This run uses the ASAP7 PDK with modified .lib files. The gates' delay, capacitance and power values were changed, so the results differ from those of the original ASAP7. The other PDK files (.lef, .gds, wire RC) are unchanged.

File: config.mk
export PLATFORM = asap7
export DESIGN_NAME = clk_divider_prog
export DESIGN_NICKNAME = d
export VERILOG_FILES = /design/src/rtl/clk_div_pkg.sv /design/src/rtl/clk_div_cfg_shadow.sv /design/src/rtl/clk_divider_prog.sv
export SDC_FILE = /design/constraint.sdc
export NUM_CORES = 1
export LEC_CHECK = 0
export BUFFER_PORTS_ARGS = -buffer_cell BUFx2_ASAP7_75t_R
export CAP_MARGIN = 40
export CORE_UTILIZATION = 50
export CORNER = TC
export DETAILED_ROUTE_END_ITERATION = 16
export PLACE_DENSITY = 0.69
export SLEW_MARGIN = 20
export SYNTH_ARGS = -nofsm -noshare
export SYNTH_HDL_FRONTEND = slang
export SYNTH_SLANG_ARGS = --single-unit
export TC_NLDM_LIB_FILES = /design/modified/asap7sc7p5t_AO_RVT_TT_nldm_211120.lib /design/modified/asap7sc7p5t_INVBUF_RVT_TT_nldm_220122.lib /design/modified/asap7sc7p5t_OA_RVT_TT_nldm_211120.lib /design/modified/asap7sc7p5t_SIMPLE_RVT_TT_nldm_211120.lib /design/modified/asap7sc7p5t_SEQ_RVT_TT_nldm_220123.lib
File: constraint.sdc
# times in ps, capacitances in fF
create_clock -name i_clk -period 770 [get_ports i_clk]
set_input_delay 38.5 -clock i_clk [delete_from_list [all_inputs] [get_ports i_clk]]
set_output_delay 38.5 -clock i_clk [all_outputs]
set_load 2 [all_outputs]
File: src/rtl/clk_div_pkg.sv
// Shared definitions for the programmable clock divider: FSM states,
// default field width and the divisor/high-time clamp helpers.
package clk_div_pkg;

  // Default width of the divisor, high-time and counter fields.
  localparam int CLK_DIV_WIDTH = 16;

  // Divider run states.
  typedef enum logic {
    ST_IDLE = 1'b0,
    ST_RUN  = 1'b1
  } clk_div_state_t;

  // Smallest legal period is 2 cycles so the output can toggle.
  function automatic logic [31:0] clamp_div(input logic [31:0] div_in);
    logic [31:0] div_eff;
    if (div_in < 32'd2) begin
      div_eff = 32'd2;
    end else begin
      div_eff = div_in;
    end
    return div_eff;
  endfunction

  // High time is kept within 1 .. div_eff-1 so both levels appear each period.
  function automatic logic [31:0] clamp_high(input logic [31:0] high_in,
                                             input logic [31:0] div_eff);
    logic [31:0] high_eff;
    if (high_in < 32'd1) begin
      high_eff = 32'd1;
    end else if (high_in > (div_eff - 32'd1)) begin
      high_eff = div_eff - 32'd1;
    end else begin
      high_eff = high_in;
    end
    return high_eff;
  endfunction

endpackage

File: src/rtl/clk_div_cfg_shadow.sv
// Shadow configuration for the clock divider. Requested values are clamped
// and parked in a pending slot; the active divisor/high time only change
// when the top signals apply_now (period boundary or idle). A load that
// lands on an apply edge bypasses the pending slot. ack pulses for one
// cycle each time new values become active.
import clk_div_pkg::*;

module clk_div_cfg_shadow #(
  parameter int WIDTH        = CLK_DIV_WIDTH,
  parameter int DEFAULT_DIV  = 12500,
  parameter int DEFAULT_HIGH = 6250
) (
  input  logic             i_clk,
  input  logic             i_rst_n,
  input  logic             load,
  input  logic [WIDTH-1:0] div_in,
  input  logic [WIDTH-1:0] high_in,
  input  logic             apply_now,
  output logic [WIDTH-1:0] div_q,
  output logic [WIDTH-1:0] high_q,
  output logic             ack
);

  logic [WIDTH-1:0] div_eff_s;
  logic [WIDTH-1:0] high_eff_s;
  logic [WIDTH-1:0] pend_div_r;
  logic [WIDTH-1:0] pend_high_r;
  logic             pending_r;
  logic [WIDTH-1:0] div_r;
  logic [WIDTH-1:0] high_r;
  logic             ack_r;

  // Clamp the requested values as they are presented.
  always_comb begin
    div_eff_s  = WIDTH'(clamp_div(32'(div_in)));
    high_eff_s = WIDTH'(clamp_high(32'(high_in), 32'(div_eff_s)));
  end

  // Pending slot, active values and the one-cycle acknowledge.
  always_ff @(posedge i_clk or negedge i_rst_n) begin
    if (!i_rst_n) begin
      pend_div_r  <= WIDTH'(0);
      pend_high_r <= WIDTH'(0);
      pending_r   <= 1'b0;
      div_r       <= WIDTH'(DEFAULT_DIV);
      high_r      <= WIDTH'(DEFAULT_HIGH);
      ack_r       <= 1'b0;
    end else if (apply_now) begin
      if (load) begin
        div_r     <= div_eff_s;
        high_r    <= high_eff_s;
        pending_r <= 1'b0;
        ack_r     <= 1'b1;
      end else if (pending_r) begin
        div_r     <= pend_div_r;
        high_r    <= pend_high_r;
        pending_r <= 1'b0;
        ack_r     <= 1'b1;
      end else begin
        ack_r     <= 1'b0;
      end
    end else begin
      if (load) begin
        pend_div_r  <= div_eff_s;
        pend_high_r <= high_eff_s;
        pending_r   <= 1'b1;
      end else begin
        pending_r   <= pending_r;
      end
      ack_r <= 1'b0;
    end
  end

  assign div_q  = div_r;
  assign high_q = high_r;
  assign ack    = ack_r;

endmodule

File: src/rtl/clk_divider_prog.sv
// Runtime-programmable integer clock divider for LED-matrix scan timing.
// Period and high time can be reloaded while running; new values take
// effect only at the period boundary, so o_clk never glitches.
// Optional feature macro: CLK_DIVIDER_PROG_FALL_TICK_EN adds o_fall_tick,
// a one-cycle pulse in the first low cycle of every period.
import clk_div_pkg::*;

module clk_divider_prog #(
  parameter int WIDTH        = CLK_DIV_WIDTH,
  parameter int DEFAULT_DIV  = 12500,
  parameter int DEFAULT_HIGH = 6250
) (
  input  logic             i_clk,
  input  logic             i_rst_n,
  input  logic             i_en,
  input  logic [WIDTH-1:0] i_div,
  input  logic [WIDTH-1:0] i_high,
  input  logic             i_load,
  output logic             o_clk,
  output logic             o_tick,
  output logic             o_load_ack,
`ifdef CLK_DIVIDER_PROG_FALL_TICK_EN
  output logic             o_fall_tick,
`endif
  output logic             o_active
);

  clk_div_state_t   state_r;
  clk_div_state_t   state_nxt_s;
  logic [WIDTH-1:0] cnt_r;
  logic [WIDTH-1:0] cnt_nxt_s;
  logic [WIDTH-1:0] cnt_wrap_s;
  logic             clk_r;
  logic             clk_nxt_s;
  logic             tick_r;
  logic             tick_nxt_s;
  logic             apply_now_s;
  logic [WIDTH-1:0] div_q_s;
  logic [WIDTH-1:0] high_q_s;
  logic             ack_s;
`ifdef CLK_DIVIDER_PROG_FALL_TICK_EN
  logic             fall_r;
  logic             fall_nxt_s;
`endif

  clk_div_cfg_shadow #(
    .WIDTH        (WIDTH),
    .DEFAULT_DIV  (DEFAULT_DIV),
    .DEFAULT_HIGH (DEFAULT_HIGH)
  ) u_cfg_shadow (
    .i_clk     (i_clk),
    .i_rst_n   (i_rst_n),
    .load      (i_load),
    .div_in    (i_div),
    .high_in   (i_high),
    .apply_now (apply_now_s),
    .div_q     (div_q_s),
    .high_q    (high_q_s),
    .ack       (ack_s)
  );

  // Free-running counter successor: wraps to zero at the end of the period.
  always_comb begin
    if (cnt_r == (div_q_s - WIDTH'(1))) begin
      cnt_wrap_s = WIDTH'(0);
    end else begin
      cnt_wrap_s = cnt_r + WIDTH'(1);
    end
  end

  // Next state, counter and output levels; config applies in IDLE or at wrap.
  always_comb begin
    state_nxt_s = state_r;
    cnt_nxt_s   = cnt_r;
    clk_nxt_s   = 1'b0;
    tick_nxt_s  = 1'b0;
    apply_now_s = 1'b0;
`ifdef CLK_DIVIDER_PROG_FALL_TICK_EN
    fall_nxt_s  = 1'b0;
`endif
    case (state_r)
      ST_IDLE: begin
        apply_now_s = 1'b1;
        if (i_en) begin
          state_nxt_s = ST_RUN;
          cnt_nxt_s   = WIDTH'(0);
          clk_nxt_s   = 1'b1;
          tick_nxt_s  = 1'b1;
        end else begin
          state_nxt_s = ST_IDLE;
          cnt_nxt_s   = WIDTH'(0);
        end
      end
      ST_RUN: begin
        if (i_en) begin
          cnt_nxt_s   = cnt_wrap_s;
          clk_nxt_s   = (cnt_wrap_s < high_q_s);
          tick_nxt_s  = (cnt_wrap_s == WIDTH'(0));
          apply_now_s = (cnt_wrap_s == WIDTH'(0));
`ifdef CLK_DIVIDER_PROG_FALL_TICK_EN
          fall_nxt_s  = (cnt_wrap_s == high_q_s);
`endif
        end else begin
          state_nxt_s = ST_IDLE;
          cnt_nxt_s   = WIDTH'(0);
        end
      end
      default: begin
        state_nxt_s = ST_IDLE;
        cnt_nxt_s   = WIDTH'(0);
      end
    endcase
  end

  // State, counter and registered output stage.
  always_ff @(posedge i_clk or negedge i_rst_n) begin
    if (!i_rst_n) begin
      state_r <= ST_IDLE;
      cnt_r   <= WIDTH'(0);
      clk_r   <= 1'b0;
      tick_r  <= 1'b0;
    end else begin
      state_r <= state_nxt_s;
      cnt_r   <= cnt_nxt_s;
      clk_r   <= clk_nxt_s;
      tick_r  <= tick_nxt_s;
    end
  end

`ifdef CLK_DIVIDER_PROG_FALL_TICK_EN
  // First-low-cycle strobe register.
  always_ff @(posedge i_clk or negedge i_rst_n) begin
    if (!i_rst_n) begin
      fall_r <= 1'b0;
    end else begin
      fall_r <= fall_nxt_s;
    end
  end

  assign o_fall_tick = fall_r;
`endif

  assign o_clk      = clk_r;
  assign o_tick     = tick_r;
  assign o_load_ack = ack_s;
  assign o_active   = (state_r == ST_RUN);

endmodule

File: asap7_excerpts/config.mk
# From asap7/config.mk (excerpt)
# The design's config.mk overrides what is set with ?=.
export DONT_USE_CELLS          = *x1p*_ASAP7* *xp*_ASAP7*
export DONT_USE_CELLS          += SDF* ICG*
export MIN_ROUTING_LAYER       ?= M2
export MIN_CLK_ROUTING_LAYER   ?= M4
export MAX_ROUTING_LAYER       ?= M7
File: asap7_excerpts/tech.lef
# From asap7/lef/asap7_tech_1x_201209.lef (excerpt)
LAYER M2
  TYPE ROUTING ;
  DIRECTION HORIZONTAL ;
  WIDTH 0.018 ;
  PITCH 0.045 0.036 ;
END M2
LAYER M3
  TYPE ROUTING ;
  DIRECTION VERTICAL ;
  PITCH 0.036 ;
  WIDTH 0.018 ;
END M3
LAYER M4
  TYPE ROUTING ;
  DIRECTION HORIZONTAL ;
  PITCH 0.048 ;
  WIDTH 0.024 ;
END M4
LAYER M5
  TYPE ROUTING ;
  DIRECTION VERTICAL ;
  PITCH 0.048 ;
  WIDTH 0.024 ;
END M5
LAYER M6
  TYPE ROUTING ;
  DIRECTION HORIZONTAL ;
  PITCH 0.064 ;
  WIDTH 0.032 ;
END M6
LAYER M7
  TYPE ROUTING ;
  DIRECTION VERTICAL ;
  PITCH 0.064 ;
  WIDTH 0.032 ;
  TYPE ROUTING ;
  DIRECTION VERTICAL ;
END M7
# From asap7/lef/asap7sc7p5t_28_R_1x_220121a.lef (excerpt)
SITE asap7sc7p5t
  CLASS CORE ;
  SIZE 0.054 BY 0.270 ;
END asap7sc7p5t
File: asap7_excerpts/setRC.tcl
# From asap7/setRC.tcl (excerpt)
# Resistance in kohm and capacitance in fF, per um of wire. Final timing uses extracted values instead.
set_layer_rc -layer M2 -resistance 4.62311E-02 -capacitance 1.84542E-01
set_layer_rc -layer M3 -resistance 3.63251E-02 -capacitance 1.53955E-01
set_layer_rc -layer M4 -resistance 2.03083E-02 -capacitance 1.89434E-01
set_layer_rc -layer M5 -resistance 1.93005E-02 -capacitance 1.71593E-01
set_layer_rc -layer M6 -resistance 1.18619E-02 -capacitance 1.76146E-01
set_layer_rc -layer M7 -resistance 1.25311E-02 -capacitance 1.47030E-01
set_wire_rc -signal -resistance 3.23151E-02 -capacitance 1.73323E-01
set_wire_rc -clock -resistance 5.13971E-02 -capacitance 1.44549E-01
File: asap7_excerpts/modified/cells.lib
/* modified .lib (not the original values) */
/* An excerpt, not the whole library; the values are the modified ones that the flow read. Cells:
   for some kinds of gate, the type with the most total area after synthesis of the first run. Some
   cells of the worst setup path after synthesis of the first run are included. Some of that path's
   arcs have their delay table, with only the index points near the path's slews and loads. Of an
   arc's conditions, only those that set its delay on the path are kept. Further tables are
   examples, with their first few index points only. All files have the units and conditions of the
   first. Other cells, attributes and tables are omitted. */
/* /design/modified/asap7sc7p5t_AO_RVT_TT_nldm_211120.lib (modified) */
library (asap7sc7p5t_AO_RVT_TT_nldm_211120) {
  delay_model : table_lookup;
  capacitive_load_unit (1,ff);
  leakage_power_unit : "1pW";
  time_unit : "1ps";
  voltage_unit : "1V";
  nom_voltage : 0.7;
  lu_table_template (delay_template_7x7_x1) {
    variable_1 : input_net_transition;
    variable_2 : total_output_net_capacitance;
  }
  cell (AOI21x1_ASAP7_75t_R) {
    area : 0.11664;
    leakage_power () {
      value : 192.978;
    }
    pin (Y) {
      direction : output;
      function : "(!A1 * !B) + (!A2 * !B)";
      timing () {
        related_pin : "A1";
        timing_sense : negative_unate;
        timing_type : combinational;
        cell_rise (delay_template_7x7_x1) {
          index_1 ("20, 40, 80");
          index_2 ("0.36, 0.72");
          values ( \
            "7.71956, 8.96662", \
            "9.53659, 11.062", \
            "12.0034, 14.0068" \
          );
        }
      }
    }
    pin (A1) {
      direction : input;
      capacitance : 1.2349;
    }
    pin (A2) {
      direction : input;
      capacitance : 1.06925;
    }
    pin (B) {
      direction : input;
      capacitance : 1.25915;
    }
  }
}
/* /design/modified/asap7sc7p5t_INVBUF_RVT_TT_nldm_220122.lib (modified) */
library (asap7sc7p5t_INVBUF_RVT_TT_nldm_211120) {
  lu_table_template (delay_template_7x7_x1) {
    variable_1 : input_net_transition;
    variable_2 : total_output_net_capacitance;
  }
  cell (BUFx2_ASAP7_75t_R) {
    area : 0.0729;
    leakage_power () {
      value : 201.91;
    }
    pin (Y) {
      direction : output;
      function : "A";
      timing () {
        related_pin : "A";
        timing_sense : positive_unate;
        timing_type : combinational;
        cell_fall (delay_template_7x7_x1) {
          index_1 ("20, 40");
          index_2 ("11.52, 23.04");
          values ( \
            "35.1088, 50.9514", \
            "40.6757, 56.4477" \
          );
        }
      }
    }
    pin (A) {
      direction : input;
      capacitance : 0.539622;
    }
  }
  cell (INVx1_ASAP7_75t_R) {
    area : 0.04374;
    leakage_power () {
      value : 66.5064;
    }
    pin (Y) {
      direction : output;
      function : "!A";
      timing () {
        related_pin : "A";
        timing_sense : negative_unate;
        timing_type : combinational;
        cell_rise (delay_template_7x7_x1) {
          index_1 ("5, 10");
          index_2 ("0.72, 1.44");
          values ( \
            "6.35458, 9.05395", \
            "8.00341, 10.6866" \
          );
        }
      }
    }
    pin (A) {
      direction : input;
      capacitance : 0.619928;
    }
  }
}
/* /design/modified/asap7sc7p5t_OA_RVT_TT_nldm_211120.lib (modified) */
library (asap7sc7p5t_OA_RVT_TT_nldm_211120) {
  lu_table_template (delay_template_7x7_x1) {
    variable_1 : input_net_transition;
    variable_2 : total_output_net_capacitance;
  }
  power_lut_template (power_template_7x7_x1) {
    variable_1 : input_transition_time;
    variable_2 : total_output_net_capacitance;
  }
  cell (OA211x2_ASAP7_75t_R) {
    area : 0.11664;
    leakage_power () {
      value : 223.409;
    }
    pin (Y) {
      direction : output;
      function : "(A1 * B * C) + (A2 * B * C)";
      timing () {
        related_pin : "A1";
        timing_sense : positive_unate;
        timing_type : combinational;
        cell_rise (delay_template_7x7_x1) {
          index_1 ("5, 10, 20");
          index_2 ("1.44, 2.88");
          values ( \
            "24.2258, 28.0812", \
            "25.5233, 29.3835", \
            "28.3735, 32.2198" \
          );
        }
      }
      internal_power () {
        related_pin : "C";
        when : "(!A1 * A2 * B)";
        rise_power (power_template_7x7_x1) {
          index_1 ("5, 10, 20");
          index_2 ("1.44, 2.88");
          values ( \
            "0.135014, 0.139449", \
            "0.1336, 0.138134", \
            "0.132592, 0.136779" \
          );
        }
      }
    }
    pin (A1) {
      direction : input;
      capacitance : 0.556425;
    }
    pin (A2) {
      direction : input;
      capacitance : 0.589275;
    }
    pin (B) {
      direction : input;
      capacitance : 0.448946;
    }
    pin (C) {
      direction : input;
      capacitance : 0.461078;
    }
  }
}
/* /design/modified/asap7sc7p5t_SIMPLE_RVT_TT_nldm_211120.lib (modified) */
library (asap7sc7p5t_SIMPLE_RVT_TT_nldm_211120) {
  lu_table_template (delay_template_7x7_x1) {
    variable_1 : input_net_transition;
    variable_2 : total_output_net_capacitance;
  }
  power_lut_template (power_template_7x7_x1) {
    variable_1 : input_transition_time;
    variable_2 : total_output_net_capacitance;
  }
  cell (AND2x2_ASAP7_75t_R) {
    area : 0.08748;
    leakage_power () {
      value : 181.241;
    }
    pin (Y) {
      direction : output;
      function : "(A * B)";
    }
    pin (A) {
      direction : input;
      capacitance : 0.676656;
    }
    pin (B) {
      direction : input;
      capacitance : 0.736851;
    }
  }
  cell (AND4x1_ASAP7_75t_R) {
    area : 0.10206;
    pin (Y) {
      direction : output;
      function : "(A * B * C * D)";
      timing () {
        related_pin : "C";
        timing_sense : positive_unate;
        timing_type : combinational;
        cell_rise (delay_template_7x7_x1) {
          index_1 ("20, 40, 80, 160");
          index_2 ("0.72, 1.44");
          values ( \
            "39.6464, 44.7882", \
            "43.7906, 48.9806", \
            "50.1176, 55.4491", \
            "59.8187, 65.4105" \
          );
        }
      }
    }
    pin (A) {
      direction : input;
      capacitance : 0.832468;
    }
    pin (B) {
      direction : input;
      capacitance : 0.773529;
    }
    pin (C) {
      direction : input;
      capacitance : 0.769026;
    }
    pin (D) {
      direction : input;
      capacitance : 0.794891;
    }
  }
  cell (MAJx2_ASAP7_75t_R) {
    area : 0.13122;
    leakage_power () {
      value : 471.938;
    }
    pin (Y) {
      direction : output;
      function : "(A * B) + (A * C) + (B * C)";
      timing () {
        related_pin : "A";
        timing_sense : positive_unate;
        timing_type : combinational;
        cell_rise (delay_template_7x7_x1) {
          index_1 ("5, 10");
          index_2 ("1.44, 2.88");
          values ( \
            "24.2052, 28.5004", \
            "25.8529, 30.1395" \
          );
        }
      }
    }
    pin (A) {
      direction : input;
      capacitance : 0.758975;
    }
    pin (B) {
      direction : input;
      capacitance : 1.43219;
    }
    pin (C) {
      direction : input;
      capacitance : 1.21794;
    }
  }
  cell (NAND2x1_ASAP7_75t_R) {
    area : 0.08748;
    leakage_power () {
      value : 214.403;
    }
    pin (Y) {
      direction : output;
      function : "(!A) + (!B)";
      timing () {
        related_pin : "A";
        timing_sense : negative_unate;
        timing_type : combinational;
        cell_rise (delay_template_7x7_x1) {
          index_1 ("10, 20");
          index_2 ("0.72, 1.44, 2.88, 5.76");
          values ( \
            "11.4879, 14.3963, 19.8704, 30.767", \
            "14.9632, 17.8168, 23.3587, 34.2547" \
          );
        }
      }
    }
    pin (A) {
      direction : input;
      capacitance : 0.970379;
    }
    pin (B) {
      direction : input;
      capacitance : 0.970524;
    }
  }
  cell (NOR2x1_ASAP7_75t_R) {
    area : 0.08748;
    leakage_power () {
      value : 174.794;
    }
    pin (Y) {
      direction : output;
      function : "(!A * !B)";
      timing () {
        related_pin : "A";
        timing_sense : negative_unate;
        timing_type : combinational;
        cell_rise (delay_template_7x7_x1) {
          index_1 ("5, 10");
          index_2 ("0.72, 1.44, 2.88");
          values ( \
            "7.40693, 9.64603, 14.0571", \
            "8.60691, 10.8637, 15.2977" \
          );
        }
      }
    }
    pin (A) {
      direction : input;
      capacitance : 1.00136;
    }
    pin (B) {
      direction : input;
      capacitance : 1.01718;
    }
  }
  cell (OR3x1_ASAP7_75t_R) {
    area : 0.08748;
    leakage_power () {
      value : 138.301;
    }
    pin (Y) {
      direction : output;
      function : "(A) + (B) + (C)";
    }
    pin (A) {
      direction : input;
      capacitance : 0.561934;
    }
    pin (B) {
      direction : input;
      capacitance : 0.525409;
    }
    pin (C) {
      direction : input;
      capacitance : 0.525681;
    }
  }
  cell (OR4x1_ASAP7_75t_R) {
    area : 0.10206;
    pin (Y) {
      direction : output;
      function : "(A) + (B) + (C) + (D)";
      timing () {
        related_pin : "C";
        timing_sense : positive_unate;
        timing_type : combinational;
        cell_fall (delay_template_7x7_x1) {
          index_1 ("10, 20");
          index_2 ("0.72, 1.44");
          values ( \
            "38.8732, 43.1474", \
            "40.9959, 45.2861" \
          );
        }
      }
    }
    pin (A) {
      direction : input;
      capacitance : 0.566366;
    }
    pin (B) {
      direction : input;
      capacitance : 0.524262;
    }
    pin (C) {
      direction : input;
      capacitance : 0.520388;
    }
    pin (D) {
      direction : input;
      capacitance : 0.53887;
    }
  }
  cell (TIEHIx1_ASAP7_75t_R) {
    area : 0.04374;
    leakage_power () {
      value : 2.14824;
    }
    pin (H) {
      direction : output;
      function : "1";
    }
  }
  cell (XNOR2x2_ASAP7_75t_R) {
    area : 0.16038;
    leakage_power () {
      value : 281.479;
    }
    pin (Y) {
      direction : output;
      function : "(A * B) + (!A * !B)";
      timing () {
        related_pin : "B";
        timing_sense : negative_unate;
        timing_type : combinational;
        when : "!A";
        cell_fall (delay_template_7x7_x1) {
          index_1 ("20, 40");
          index_2 ("1.44, 2.88");
          values ( \
            "35.5615, 38.9512", \
            "39.2105, 42.5957" \
          );
        }
      }
      internal_power () {
        related_pin : "B";
        when : "!A";
        rise_power (power_template_7x7_x1) {
          index_1 ("5, 10");
          index_2 ("1.44, 2.88, 5.76");
          values ( \
            "0.636598, 0.646788, 0.6568", \
            "0.631452, 0.641219, 0.650865" \
          );
        }
      }
    }
    pin (A) {
      direction : input;
      capacitance : 1.29363;
    }
    pin (B) {
      direction : input;
      capacitance : 1.25066;
    }
  }
}
/* /design/modified/asap7sc7p5t_SEQ_RVT_TT_nldm_220123.lib (modified) */
library (asap7sc7p5t_SEQ_RVT_TT_nldm_220123) {
  lu_table_template (delay_template_7x7) {
    variable_1 : input_net_transition;
    variable_2 : total_output_net_capacitance;
  }
  power_lut_template (passive_power_template_7x1) {
    variable_1 : input_transition_time;
  }
  cell (DFFASRHQNx1_ASAP7_75t_R) {
    area : 0.37908;
    leakage_power () {
      value : 542.483;
    }
    pin (QN) {
      direction : output;
      function : "IQN";
      timing () {
        related_pin : "CLK";
        timing_sense : non_unate;
        timing_type : rising_edge;
        cell_rise (delay_template_7x7) {
          index_1 ("5, 10");
          index_2 ("1.44, 2.88, 5.76");
          values ( \
            "58.7315, 67.6017, 82.273", \
            "60.5234, 69.3996, 84.0719" \
          );
        }
      }
    }
    pin (CLK) {
      direction : input;
      capacitance : 0.509189;
      internal_power () {
        when : "(!D * !RESETN * !SETN * !QN)";
        rise_power (passive_power_template_7x1) {
          index_1 ("5, 10, 20");
          values ( \
            "0.336438, 0.332776, 0.326627" \
          );
        }
      }
    }
    pin (D) {
      direction : input;
      capacitance : 0.617847;
    }
    pin (RESETN) {
      direction : input;
      capacitance : 0.813769;
    }
    pin (SETN) {
      direction : input;
      capacitance : 1.1874;
    }
    ff (IQN,IQNN) {
      clear : "!SETN";
      clocked_on : "CLK";
      next_state : "!D";
      preset : "!RESETN";
    }
  }
}
(results with the modified .lib)
Word-level counts from Yosys, hierarchy flattened
Index checks and enable logic that the tools add are counted.
Widths: inputs -> output; s select.
{"block": "totals", "wordCells": 46, "regBits": 85}
{"block": "op_classes", "eq_ne": 1, "n_addsub": 3, "bitwise_logic": 2, "order_cmp": 4, "n_mux": 21, "reduce_logical": 5}
{"operator": "$mux 16", "n": 9}
{"operator": "$gt 16x32->1", "n": 1}
{"operator": "$pmux 16 s2", "n": 1}
{"operator": "$sub 16x1->17 const B", "n": 1}
{"operator": "$add 16x1->16 const B", "n": 1}
{"operator": "$eq 16x16->1", "n": 1}
{"operator": "$logic_not 16->1", "n": 1}
{"operator": "$lt 16x1->1 const B", "n": 1}
{"operator": "$lt 16x16->1", "n": 1}
{"operator": "$lt 16x2->1 const B", "n": 1}
{"operator": "$sub 16x1->16 const B", "n": 1}
{"operator": "$mux 1", "n": 8}
{"operator": "$pmux 1 s2", "n": 3}
{"operator": "$reduce_and 2->1", "n": 2}
{"operator": "$reduce_bool 2->1", "n": 2}
{"operator": "$not 1->1", "n": 2}

Logic depth before layout (Yosys ltp)
Gate-level depths: netlist of the first run.
{"block": "logic_depth", "ltp_word": 8, "ltp_mapped": 15, "depth_no_buf": 11}

By module
A second synthesis of the first run with hierarchy kept.
{"block": "unflattened", "hier_cells": 799, "hier_area_um2": 104.407}
{"module": "clk_div_cfg_shadow", "instances": 1, "cells_each": 529, "area_each_um2": 69.809, "seq_area_each_um2": 25.019}
{"module": "clk_divider_prog", "instances": 1, "cells_each": 270, "area_each_um2": 34.598, "seq_area_each_um2": 7.203}

Least setup slack after synthesis of the first run
OpenSTA, ideal clock, no wires.
{"block": "synth_path", "path_kind": "reg-to-reg", "startpoint": "register u_cfg_shadow.div_r[0], in the netlist u_cfg_shadow.div_q[0]", "endpoint": "register u_cfg_shadow.pend_high_r[10]", "required_time_ps": 748.9, "setup_time_ps": 21.1, "n_path_buf": 3, "path_slack_ps": 260.2, "t_arrival_ps": 488.7, "stages_incl_launch_ff": 13, "cell_sequence": "DFFASRHQNx1 AND4x1 AND4x2 AND4x1 XNOR2x2 OR4x1 BUFx3 NAND2x1 AOI21x1 AND2x2 BUFx3 BUFx2 AOI21x1"}
{"block": "synth_between", "elab_chain_len": 8}
{"element": "start: declaration", "line": "clk_div_cfg_shadow.sv:29", "source": "logic [WIDTH-1:0] div_r;"}
{"element": "start signal: assignment", "line": "clk_div_cfg_shadow.sv:45", "source": "div_r <= WIDTH'(DEFAULT_DIV);"}
{"element": "start signal: assignment", "line": "clk_div_cfg_shadow.sv:50", "source": "div_r <= div_eff_s;"}
{"element": "start signal: assignment", "line": "clk_div_cfg_shadow.sv:55", "source": "div_r <= pend_div_r;"}
{"element": "$sub 16x1->16", "line": "clk_divider_prog.sv:64", "source": "if (cnt_r == (div_q_s - WIDTH'(1))) begin"}
{"element": "$eq 16x16->1", "line": "clk_divider_prog.sv:64"}
{"element": "$mux 16", "line": "clk_divider_prog.sv:64"}
{"element": "$logic_not 16->1", "line": "clk_divider_prog.sv:99", "source": "apply_now_s = (cnt_wrap_s == WIDTH'(0));"}
{"element": "$mux 1", "line": "clk_divider_prog.sv:95", "source": "if (i_en) begin"}
{"element": "$pmux 1 s2", "line": "clk_divider_prog.sv:81", "source": "case (state_r)"}
{"element": "$not 1->1 (no line)"}
{"element": "$reduce_and 2->1 (no line)"}
{"element": "end signal: assignment", "line": "clk_div_cfg_shadow.sv:65", "source": "pend_high_r <= high_eff_s;"}
{"element": "end: declaration", "line": "clk_div_cfg_shadow.sv:27", "source": "logic [WIDTH-1:0] pend_high_r;"}
Every way passes these cells.
A chain may end at the register's enable or synchronous reset.

Worst setup path after layout of the first run
{"block": "layout_path", "startpoint": "register u_cfg_shadow.div_r[0], in the netlist u_cfg_shadow.div_q[0]", "endpoint": "register u_cfg_shadow.pend_high_r[15]"}
Same word-level chain as after synthesis.

Use of the excerpt's cells after synthesis of the first run
{"cell": "DFFASRHQNx1", "n": 85, "area_um2": 32.222}
{"cell": "OA211x2", "n": 48, "area_um2": 5.599}
{"cell": "XNOR2x2", "n": 34, "area_um2": 5.453}
{"cell": "AND2x2", "n": 62, "area_um2": 5.424}
{"cell": "AOI21x1", "n": 42, "area_um2": 4.899}
{"cell": "OR3x1", "n": 29, "area_um2": 2.537}
{"cell": "NOR2x1", "n": 28, "area_um2": 2.449}
{"cell": "NAND2x1", "n": 27, "area_um2": 2.362}
{"cell": "INVx1", "n": 53, "area_um2": 2.318}
{"cell": "BUFx2", "n": 26, "area_um2": 1.895}
{"cell": "OR4x1", "n": 11, "area_um2": 1.123}
{"cell": "MAJx2", "n": 5, "area_um2": 0.656}
{"cell": "AND4x1", "n": 6, "area_um2": 0.612}
{"cell": "TIEHIx1", "n": 1, "area_um2": 0.044}
{"cell": "types not in the excerpt (34)", "n": 263, "area_um2": 31.055}
{"cell": "all cells", "n": 720, "area_um2": 98.648}

Cell delays on the worst setup path before layout of the first run
OpenSTA, ideal clock, no wires.
{"block": "synth_launch", "path_kind": "reg-to-reg", "launch_clk_at_ps": 0.0}
{"cell": "DFFASRHQNx1", "arc": "CLK->QN", "edge_in_out": "rise->rise", "in_slew_ps": 0.0, "load_cap_fF": 4.77, "arc_delay_ps": 75.4}
{"cell": "AND4x1", "arc": "A->Y", "edge_in_out": "rise->rise", "in_slew_ps": 57.2, "load_cap_fF": 3.33, "arc_delay_ps": 64.0}
{"cell": "AND4x2", "arc": "C->Y", "edge_in_out": "rise->rise", "in_slew_ps": 46.5, "load_cap_fF": 6.47, "arc_delay_ps": 70.4}
{"cell": "AND4x1", "arc": "C->Y", "edge_in_out": "rise->rise", "in_slew_ps": 48.5, "load_cap_fF": 1.25, "arc_delay_ps": 49.0}
{"cell": "XNOR2x2", "arc": "B->Y", "edge_in_out": "rise->fall", "in_slew_ps": 24.8, "load_cap_fF": 1.15, "arc_delay_ps": 35.8}
{"cell": "OR4x1", "arc": "C->Y", "edge_in_out": "fall->fall", "in_slew_ps": 10.3, "load_cap_fF": 0.64, "arc_delay_ps": 38.4}
{"cell": "BUFx3", "arc": "A->Y", "edge_in_out": "fall->fall", "in_slew_ps": 14.1, "load_cap_fF": 5.23, "arc_delay_ps": 21.1}
{"cell": "NAND2x1", "arc": "A->Y", "edge_in_out": "fall->rise", "in_slew_ps": 13.7, "load_cap_fF": 1.73, "arc_delay_ps": 16.8}
{"cell": "AOI21x1", "arc": "A2->Y", "edge_in_out": "rise->fall", "in_slew_ps": 21.6, "load_cap_fF": 4.00, "arc_delay_ps": 14.4}
{"cell": "AND2x2", "arc": "B->Y", "edge_in_out": "fall->fall", "in_slew_ps": 21.3, "load_cap_fF": 1.72, "arc_delay_ps": 31.5}
{"cell": "BUFx3", "arc": "A->Y", "edge_in_out": "fall->fall", "in_slew_ps": 13.6, "load_cap_fF": 9.20, "arc_delay_ps": 24.8}
{"cell": "BUFx2", "arc": "A->Y", "edge_in_out": "fall->fall", "in_slew_ps": 21.0, "load_cap_fF": 12.35, "arc_delay_ps": 36.5}
{"cell": "AOI21x1", "arc": "A1->Y", "edge_in_out": "fall->rise", "in_slew_ps": 38.0, "load_cap_fF": 0.62, "arc_delay_ps": 10.4}
{"block": "synth_path_end", "t_arrival_ps": 488.7, "required_time_ps": 748.9, "path_slack_ps": 260.2}

(results with the modified .lib)
==> run summary, run 1 <==
status: complete, no violations
core area: 193 sq um
Total Routing Usage GR: 9.67%
Max-Cap Viols: 0
final period utilization: 83.6%
clk sinks: 85
synthesized area: 98.6 sq um
synth warn: 1
CP startpoint kind: flip-flop
Least-Margin Pin Slew: 221 ps
Post-Route Skew: 5.59 ps
Port Buffers: 39
RSZ-0062 raised after global routing: no
CTS max path bufs: 2
ys async rst share: 100%
WL/cell: 2.23 um
# nets final: 855
Die Y: 16.0 um
Syn Inst Count: 720
TritonCTS clock tree: built
Reg-to-Reg Start: u_cfg_shadow.div_q[0]
number of synthesized register bits: 85
WS Path Type: reg -> reg
power per cell area: 3480 nW/um^2
I/O Pins: 40
share of layout cells above drive strength 1: 36.3%
Slew Limit Fails: 0
htree depth: 3
Hold Fails Final Rpt: 0
register area share after synthesis: 32.7%
final std cells w/o fill: 926
Final ANT Viol Nets: 0
Tot Pwr: 0.370 mW
gpl congestion: 0.591
Post CTS Setup Buffer Count: 0
Hold Slack: 2.80 ps
Final min period: 644 ps
WL M4: 177 um
Crit. Startpoint: u_cfg_shadow.div_q[0]
Avg Inst Size Synth: 0.137 sq um
vias in the first global route: 6325
Clock Latency Late Sink: 57 ps
worst hold-check path type: in -> reg
final core area utilization: 55.2%
placed cell area: 104 sq um
Post-CTS Resized: 0
Area growth syn-to-layout: 7.69%
post-detailed-routing wire length: 2.07 mm
final setup margin: 126 ps
Place WS: 131 ps
first-pass GRT wire length: 3.27 mm
Synth cell types: 48
DP HPWL: 1.59 mm
Worst EP required: 808 ps
Via-to-Cell Ratio: 7.68
residual DRC count: 0
final instance area: 106 sq um
crit path DAT: 682 ps
vias post-DR: 7109
clock-pin slew on the worst setup and hold paths: 23 ps
final count of negative-setup-slack endpoints: 0
DRT iter0 DRCs: 241
GRT overflow: 0
post-route setup TNS: 0 ps
Starting Density: 51.2%
commonest register cell after synthesis: DFFASRHQNx1
root buffer cell: BUFx4
Max IR drop VDD: 1250 uV
largest net degree at the start of global routing: 45
cell count after placement: 899
Worst slew margin: 31.1%
CP endpoint kind: flip-flop
placement row count: 51
WL M3: 1.06 mm
die area: 257 sq um
WL M2: 778 um
CTS Buf Count: 9
Max Fclk: 1.55 GHz
min-delay src: i_div[5]
P_leak: 111 nW
n_diodes: 0
die width: 16.0 um
router iterations before antenna repair: 4
critical path peak fanout: 30
[state kept, by name (all words and copies together), names as in the netlist]
register,flops
u_cfg_shadow.pend_div_r,16
o_active,1
o_tick,1
u_cfg_shadow.high_q,16
o_clk,1
u_cfg_shadow.pend_high_r,16
u_cfg_shadow.ack,1
u_cfg_shadow.div_q,16
u_cfg_shadow.pending_r,1
cnt_r,16
[critical path: stages (launching register included)]
cell	delay, ps
DFFASRHQNx1	86
AND4x1	51
BUFx3	31
AND4x2	71
AND4x1	51
XNOR2x2	36
OR4x1	39
BUFx3	33
NAND2x1	31
AOI21x1	18
AND2x2	82
BUFx3	61
NOR2x1	14
AO21x1	12
[cells in the final DEF, fill, tap and decap left out, types with 4 or more instances in the layout]
cell,count
AO21x1,50
AOI211x1,13
NOR2x1,28
BUFx2,51
AO32x1,12
DFFASRHQNx1,85
BUFx4,9
NOR3x1,7
NAND2x1,27
TIEHIx1,85
AOI21x1,42
OA211x2,48
INVx1,53
XOR2x2,15
NAND3x1,7
BUFx3,5
OR3x1,29
OA21x2,23
AO22x1,5
OR5x1,6
AOI221x1,4
OAI21x1,16
OR2x2,19
AND3x1,33
XNOR2x2,34
AND4x1,6
MAJx2,5
AND2x2,62
OR4x1,11
[Yosys cell counts (15+ instances only)]
cell type,count,area (sq um)
OR2x2,19,1.66
OA211x2,48,5.60
OR3x1,29,2.54
INVx1,53,2.32
NAND2x1,27,2.36
AOI21x1,42,4.90
DFFASRHQNx1,85,32.2
OAI21x1,16,1.87
AND3x1,33,2.89
AO21x1,50,4.37
OA21x2,23,2.35
XNOR2x2,34,5.45
XOR2x2,15,2.41
BUFx2,26,1.90
NOR2x1,28,2.45
AND2x2,62,5.42
[logic make-up after synthesis]
| kind of cell | synth area share, % |
|---|---|
| AND/OR/NAND/NOR | 23.7 |
| AO/OA/AOI/OAI | 27.6 |
| buffers and inverters | 7.21 |
| flip-flops | 32.7 |
| XOR/XNOR | 8.14 |
| adder cells (fa/ha/maj) | 0.665 |
| other | 0.0443 |
[path summary, 6_finish.rpt]
kind                                           endpoint  slack, ps  depth (start not counted)
max                        u_cfg_shadow.pend_high_r[15]        126                         13
min                          u_cfg_shadow.pend_div_r[5]          3                          2
max reg2reg                u_cfg_shadow.pend_high_r[15]        126                         13
min reg2reg                      u_cfg_shadow.div_q[15]         64                          1
max in group asynchronous         u_cfg_shadow.div_q[6]        579                          2
min in group asynchronous   u_cfg_shadow.pend_high_r[7]          3                          1
[timing repair]
action                                  in CTS  in global routing
hold endpoints to repair                     8                  3
endpoints found under the setup margin       0                  0
hold buffers                                 8                  3
[routing by layer]
metal,track usage (%),share of wire (%)
M2,23.0,38
M4,1.95,8.6
M5,2.35,2.7
M3,19.7,51
M6,0,0
M7,0,0
[report_power, final]
part / internal (mW) / switching [mW] / total (mW)
sequential: 0.159 / 0.0214 / 0.180
clock: 0.0259 / 0.0528 / 0.0787
combinational: 0.0523 / 0.0587 / 0.111
[layout make-up]
type                       count  area, sq um
clock buffer                  10        0.991
tap                          102         2.97
timing repair buffer          55         4.08
clock inverter                 6        0.598
tie                           85         3.72
multi-input combinational    529         59.3
fill                        1027         86.4
inverter                      54         2.38
sequential                    85         32.2
Power figures use the tool's default switching activity.
==> inputs of run 2 (changes only) <==
==> constraint.sdc (replaced) <==
# times in ps, capacitances in fF
create_clock -name i_clk -period 659 [get_ports i_clk]
set_input_delay 32.95 -clock i_clk [delete_from_list [all_inputs] [get_ports i_clk]]
set_output_delay 32.95 -clock i_clk [all_outputs]
set_load 2 [all_outputs]
(results with the modified .lib)
==> run summary, run 2 (synthesized netlist as in run 1, its figures left out) <==
final setup margin: 86.4 ps (-40.0 ps)
Clock Latency Late Sink: 56 ps (about the same)
Worst EP required: 698 ps (-110 ps)
I/O Pins: 40 (unchanged)
WS Path Type: reg -> reg
placement row count: 51 (unchanged)
Post-CTS Resized: 0 (unchanged)
Max-Cap Viols: 0 (unchanged)
switch share: 32.2% (-3.8 points)
crit path DAT: 612 ps (-70 ps)
Worst slew margin: 38.4% (+7.3 points)
post-route setup TNS: 0 ps (unchanged)
Slew Limit Fails: 0 (unchanged)
Area growth syn-to-layout: 9.86%
n_diodes: 0 (unchanged)
vias in the first global route: 6621 (+4.7%)
largest net degree at the start of global routing: 86 (+91%)
WL/cell: 2.26 um (+1.2%)
Clock power frac: 28.1% (+6.8 points)
TritonCTS clock tree: built
die area: 257 sq um (unchanged)
final count of negative-setup-slack endpoints: 0 (unchanged)
final period utilization: 86.9% (+3.3 points)
CP startpoint kind: flip-flop
Place WS: 94.5 ps (-36.4 ps)
CP endpoint kind: flip-flop
residual DRC count: 0 (unchanged)
power per cell area: 4390 nW/um^2 (+26%)
setup slack, reg-to-reg: 86 ps (-40 ps)
share of layout cells above drive strength 1: 37.1% (+0.76 points)
DP HPWL: 1.60 mm (+0.87%)
worst hold-check path type: in -> async
CTS Buf Count: 9 (unchanged)
RSZ-0062 raised after global routing: no
Hold Fails Final Rpt: 0 (unchanged)
final std cells w/o fill: 936 (+1.1%)
gpl congestion: 0.645 (+9.1%)
Logic pwr share: 27.6% (-2.4 points)
post-detailed-routing wire length: 2.12 mm (+2.3%)
status: complete, no violations
Max Fclk: 1.75 GHz (+12%)
Post-Route Skew: 5.04 ps (-0.546 ps)
root buffer cell: BUFx4
vias post-DR: 7274 (+2.3%)
Reg-to-Reg End: o_clk
htree depth: 3 (unchanged)
critical path peak fanout: 25 (-17%)
Tot Pwr: 0.476 mW (+29%)
Die Y: 16.0 um (unchanged)
# nets final: 866 (+1.3%)
die width: 16.0 um (unchanged)
most frequent cells in the layout: DFFASRHQNx1, TIEHIx1, AND2x2, BUFx2, INVx1
Max IR drop VDD: 1790 uV (+43%)
Total Routing Usage GR: 10.0% (+0.33 points)
Port Buffers: 39 (unchanged)
router iterations before antenna repair: 4 (unchanged)
Final min period: 573 ps (-71.0 ps)
DRT iter0 DRCs: 147 (-39%)
Psw: 0.153 mW (+15%)
clk sinks: 85 (unchanged)
core area: 193 sq um (unchanged)
GRT overflow: 0 (unchanged)
Reg power frac: 44.3% (-4.4 points)
first-pass GRT wire length: 3.37 mm (+3.3%)
Final ANT Viol Nets: 0 (unchanged)
cell count after placement: 901 (+0.22%)
Reg2Reg Depth: 12 (-1)
Least-Margin Pin Slew: 197 ps (-23.3 ps)
Via-to-Cell Ratio: 7.77 (+1.2%)
clock-pin slew on the worst setup and hold paths: 23 ps (about the same)
Starting Density: 51.2% (unchanged)
Reg-to-Reg Start: u_cfg_shadow.div_q[0]
P_leak: 115 nW (+3.9%)
Hold Slack: 2.00 ps (-0.802 ps)
Int Power: 0.323 mW (+36%)
CTS max path bufs: 2 (unchanged)
## run 2: changes by cell type in the layout (fill, tap and decap cells not counted), sizes merged
cell / delta
CKINVDC: +1
BUF: +15
INV: -6
## run 2: power by group through the flow
stage	Combinational, mW	Sequential, mW	Clock, mW
2_1_floorplan	0.115	0.209	0
3_3_place_gp	0.127	0.215	0
3_5_place_dp	0.128	0.215	0
4_1_cts	0.131	0.211	0.134
5_1_grt	0.137	0.212	0.139
6_report	0.131	0.211	0.134
## run 2: critical path, stage by stage, from the launching register on
cell and delay, ps:
DFFASRHQNx1 86, AND4x1 49, BUFx3 31, AND4x2 71
AND4x1 51, XNOR2x2 36, OR4x1 48, BUFx3 38
OA211x2 49, OA211x2 31, MAJx2 32, NOR2x1 8
AO32x1 16
## run 2: worst max path at each step
stage,from,depth (start not counted),endpoint,slack (ps)
2_1_floorplan,u_cfg_shadow.div_q[0],12,u_cfg_shadow.pend_high_r[10],149
3_3_place_gp,u_cfg_shadow.div_q[0],12,o_clk,103
3_5_place_dp,u_cfg_shadow.div_q[0],12,u_cfg_shadow.high_q[2],95
4_1_cts,u_cfg_shadow.div_q[0],12,u_cfg_shadow.pend_div_r[4],92
5_1_grt,u_cfg_shadow.div_q[0],12,u_cfg_shadow.pend_div_r[3],74
6_report,u_cfg_shadow.div_q[0],12,o_clk,86
## run 2: repair_timing
action,4_1_cts,5_1_grt
setup buffers,0,0
hold buffers,20,0
hold endpoints to repair,36,0
## run 2: layer usage
| metal | routed length [um] | track usage [%] | share of wire, % |
|---|---|---|---|
| M3 | 1100 | 20.9 | 52 |
| M4 | 192 | 2.63 | 9.1 |
| M7 | 0 | 0 | 0 |
| M6 | 0 | 0 | 0 |
| M5 | 49 | 2.17 | 2.3 |
| M2 | 774 | 22.9 | 37 |
## run 2: cell type report
type	instances	area (sq um)
fillers	1028	84.2
multi-input cells	529	59.3
flip-flops and latches	85	32.2
repair buffers	66	5.03
tie cells	85	3.72
well taps	102	2.97
clock buffers	14	2.46
inverters	54	2.38
clock inverters	1	0.321
## run 2: per-stage QoR
stage / utilization [%] / instance area (sq um)
2_1_floorplan: - / 102
3_3_place_gp: 54.1 / 104
3_5_place_dp: 54.1 / 104
4_1_cts: 56.3 / 108
5_1_grt: 56.3 / 108
6_report: 56.3 / 108
==> inputs of run 3 (changes only) <==
--- a/config.mk
+++ b/config.mk
@@ -7,10 +7,10 @@
 export LEC_CHECK = 0
 export BUFFER_PORTS_ARGS = -buffer_cell BUFx2_ASAP7_75t_R
 export CAP_MARGIN = 40
-export CORE_UTILIZATION = 50
+export CORE_UTILIZATION = 54
 export CORNER = TC
 export DETAILED_ROUTE_END_ITERATION = 16
-export PLACE_DENSITY = 0.69
+export PLACE_DENSITY = 0.74
 export SLEW_MARGIN = 20
 export SYNTH_ARGS = -nofsm -noshare
 export SYNTH_HDL_FRONTEND = slang
(results with the modified .lib)
==> run summary, run 3 (synthesized netlist as in run 1, its figures left out) <==
CTS max path bufs: 2 (unchanged)
Hold Fails Final Rpt: 0 (unchanged)
final instance area: 107 sq um (-0.81%)
most frequent cells in the layout: DFFASRHQNx1, TIEHIx1, AND2x2, BUFx2, INVx1
I/O Pins: 40 (unchanged)
Slew Limit Fails: 0 (unchanged)
Max Fclk: 1.73 GHz (-0.70%)
WL/cell: 2.26 um (about the same)
status: complete, no violations
CP Buf/Inv Count: 2 (unchanged)
placed cell area: 104 sq um (-0.20%)
stages on the worst setup path: 12 (unchanged)
TritonCTS clock tree: built
post-route setup TNS: 0 ps (unchanged)
htree depth: 3 (unchanged)
critical path peak fanout: 22 (-12%)
router iterations before antenna repair: 4 (unchanged)
worst hold-check path type: in -> reg
Worst EP required: 697 ps (about the same)
vias in the first global route: 6661 (+0.60%)
DRT iter0 DRCs: 208 (+41%)
Final min period: 577 ps (+4.04 ps)
CTS Buf Count: 9 (unchanged)
vias post-DR: 7362 (+1.2%)
worst path cell trace: AND4x1 -> BUFx3 -> AND4x2 -> AND4x1 -> XNOR2x2 -> OR4x1 -> NAND2x1 -> AOI21x1 -> AND2x2 -> BUFx6f -> NOR2x1 -> AO21x1
Crit path top cell by count: AND4x1
Hold Path Depth: 2
die width: 15.5 um (-3.3%)
crit path DAT: 614 ps (+3 ps)
Least-Margin Pin Slew: 221 ps (+23.5 ps)
Die Y: 15.5 um (-3.3%)
first-pass GRT wire length: 3.34 mm (-1.1%)
GRT overflow: 0 (unchanged)
Via-to-Cell Ratio: 7.90 (+1.6%)
clock-pin slew on the worst setup and hold paths: 22 ps (about the same)
# nets final: 865 (-0.12%)
post-detailed-routing wire length: 2.11 mm (-0.43%)
largest net degree at the start of global routing: 48 (-44%)
Max IR drop VDD: 1500 uV (-17%)
CP endpoint kind: flip-flop
WS Path Type: reg -> reg
root buffer cell: BUFx4
setup slack, reg-to-reg: 82 ps (-4 ps)
final count of negative-setup-slack endpoints: 0 (unchanged)
Final ANT Viol Nets: 0 (unchanged)
Max-Cap Viols: 0 (unchanged)
clk sinks: 85 (unchanged)
Slowest Stage Delay on Critical Path: 85 ps (about the same)
Worst slew margin: 31.1% (-7.3 points)
CP startpoint kind: flip-flop
Post-CTS Resized: 0 (unchanged)
RSZ-0062 raised after global routing: no
crit-path leading delay family: simple AND/OR/NAND/NOR gates
DP HPWL: 1.61 mm (+0.19%)
fillers: 944 (-8.2%)
core area: 178 sq um (-7.6%)
placement row count: 49 (-3.9%)
gpl congestion: 0.595 (-7.8%)
Total Routing Usage GR: 10.7% (+0.67 points)
cell count after placement: 896 (-0.55%)
share of layout cells above drive strength 1: 37.1% (unchanged)
Reg-to-Reg Start: u_cfg_shadow.div_q[0]
die area: 241 sq um (-6.5%)
Area growth syn-to-layout: 8.97%
Post-Route Skew: 4.71 ps (-0.329 ps)
final std cells w/o fill: 932 (-0.43%)
Hold Path End: u_cfg_shadow.pend_div_r[14]
P_leak: 113 nW (-1.7%)
final core area utilization: 60.4% (+4.2 points)
Worst path slowest cell: DFFASRHQNx1
n_diodes: 0 (unchanged)
Starting Density: 55.5% (+4.2 points)
residual DRC count: 0 (unchanged)
Clock Latency Late Sink: 56 ps (about the same)
Reg2Reg Depth: 12 (unchanged)
min-delay src: i_div[14]
power per cell area: 4160 nW/um^2 (-5.1%)
Port Buffers: 39 (unchanged)
Reg-to-Reg End: u_cfg_shadow.pend_div_r[0]
final period utilization: 87.5% (+0.61 points)
[run 3: changes by cell type in the layout (fill, tap and decap cells not counted), sizes merged]
cell  delta
BUF      -2
INV      +2
[run 3: routing by layer]
| layer | share of wire (%) | wire length (um) | GRT usage [%] |
|---|---|---|---|
| M3 | 52 | 1100 | 22.6 |
| M4 | 11 | 223 | 2.34 |
| M2 | 35 | 736 | 24.3 |
| M5 | 2.3 | 49 | 2.43 |
| M7 | 0 | 0 | 0 |
| M6 | 0 | 0 | 0 |
[run 3: worst reg2reg max path: stages (launching register included)]
cell	delay [ps]
DFFASRHQNx1	85
AND4x1	50
BUFx3	31
AND4x2	74
AND4x1	52
XNOR2x2	37
OR4x1	47
NAND2x1	23
AOI21x1	16
AND2x2	73
BUFx6f	44
NOR2x1	17
AO21x1	12
[run 3: power by group]
part	switching (mW)	internal [mW]	total, mW	leakage (nW)
Sequential	0.0255	0.186	0.211	28.0
Clock	0.0584	0.0468	0.105	3.50
Combinational	0.0692	0.0620	0.131	81.9
[run 3: final cells by class]
cell class / instances / area (sq um) / area share, %
multi-input cells: 529 / 59.3 / 55.1
flip-flops and latches: 85 / 32.2 / 30.0
repair buffers: 65 / 4.94 / 4.60
tie cells: 85 / 3.72 / 3.46
well taps: 98 / 2.86 / 2.66
inverters: 54 / 2.38 / 2.21
clock buffers: 13 / 1.62 / 1.51
clock inverters: 3 / 0.496 / 0.461
[run 3: worst max-delay path by stage]
stage | startpoint | end | slack [ps]
after floorplan | u_cfg_shadow.div_q[0] | u_cfg_shadow.pend_high_r[10] | 149
after global placement | u_cfg_shadow.div_q[0] | u_cfg_shadow.pend_div_r[0] | 105
after global routing | u_cfg_shadow.div_q[0] | u_cfg_shadow.pend_div_r[0] | 72
final | u_cfg_shadow.div_q[0] | u_cfg_shadow.pend_div_r[0] | 82
after CTS | u_cfg_shadow.div_q[0] | u_cfg_shadow.pend_div_r[0] | 89
after detailed placement | u_cfg_shadow.div_q[0] | u_cfg_shadow.pend_div_r[0] | 94
[run 3: per-stage QoR]
step,total power [mW],worst slack (ps),hold slack (ps)
2_1_floorplan,0.324,149,5.22
3_3_place_gp,0.341,105,44.8
3_5_place_dp,0.344,94.4,45.0
4_1_cts,0.447,88.7,0.0486
5_1_grt,0.461,71.6,1.02
6_report,0.448,82.4,4.82
[run 3: what timing repair did]
item	CTS	global route
hold buffers	19	1
setup buffers	0	0
endpoints found under the hold margin	20	7
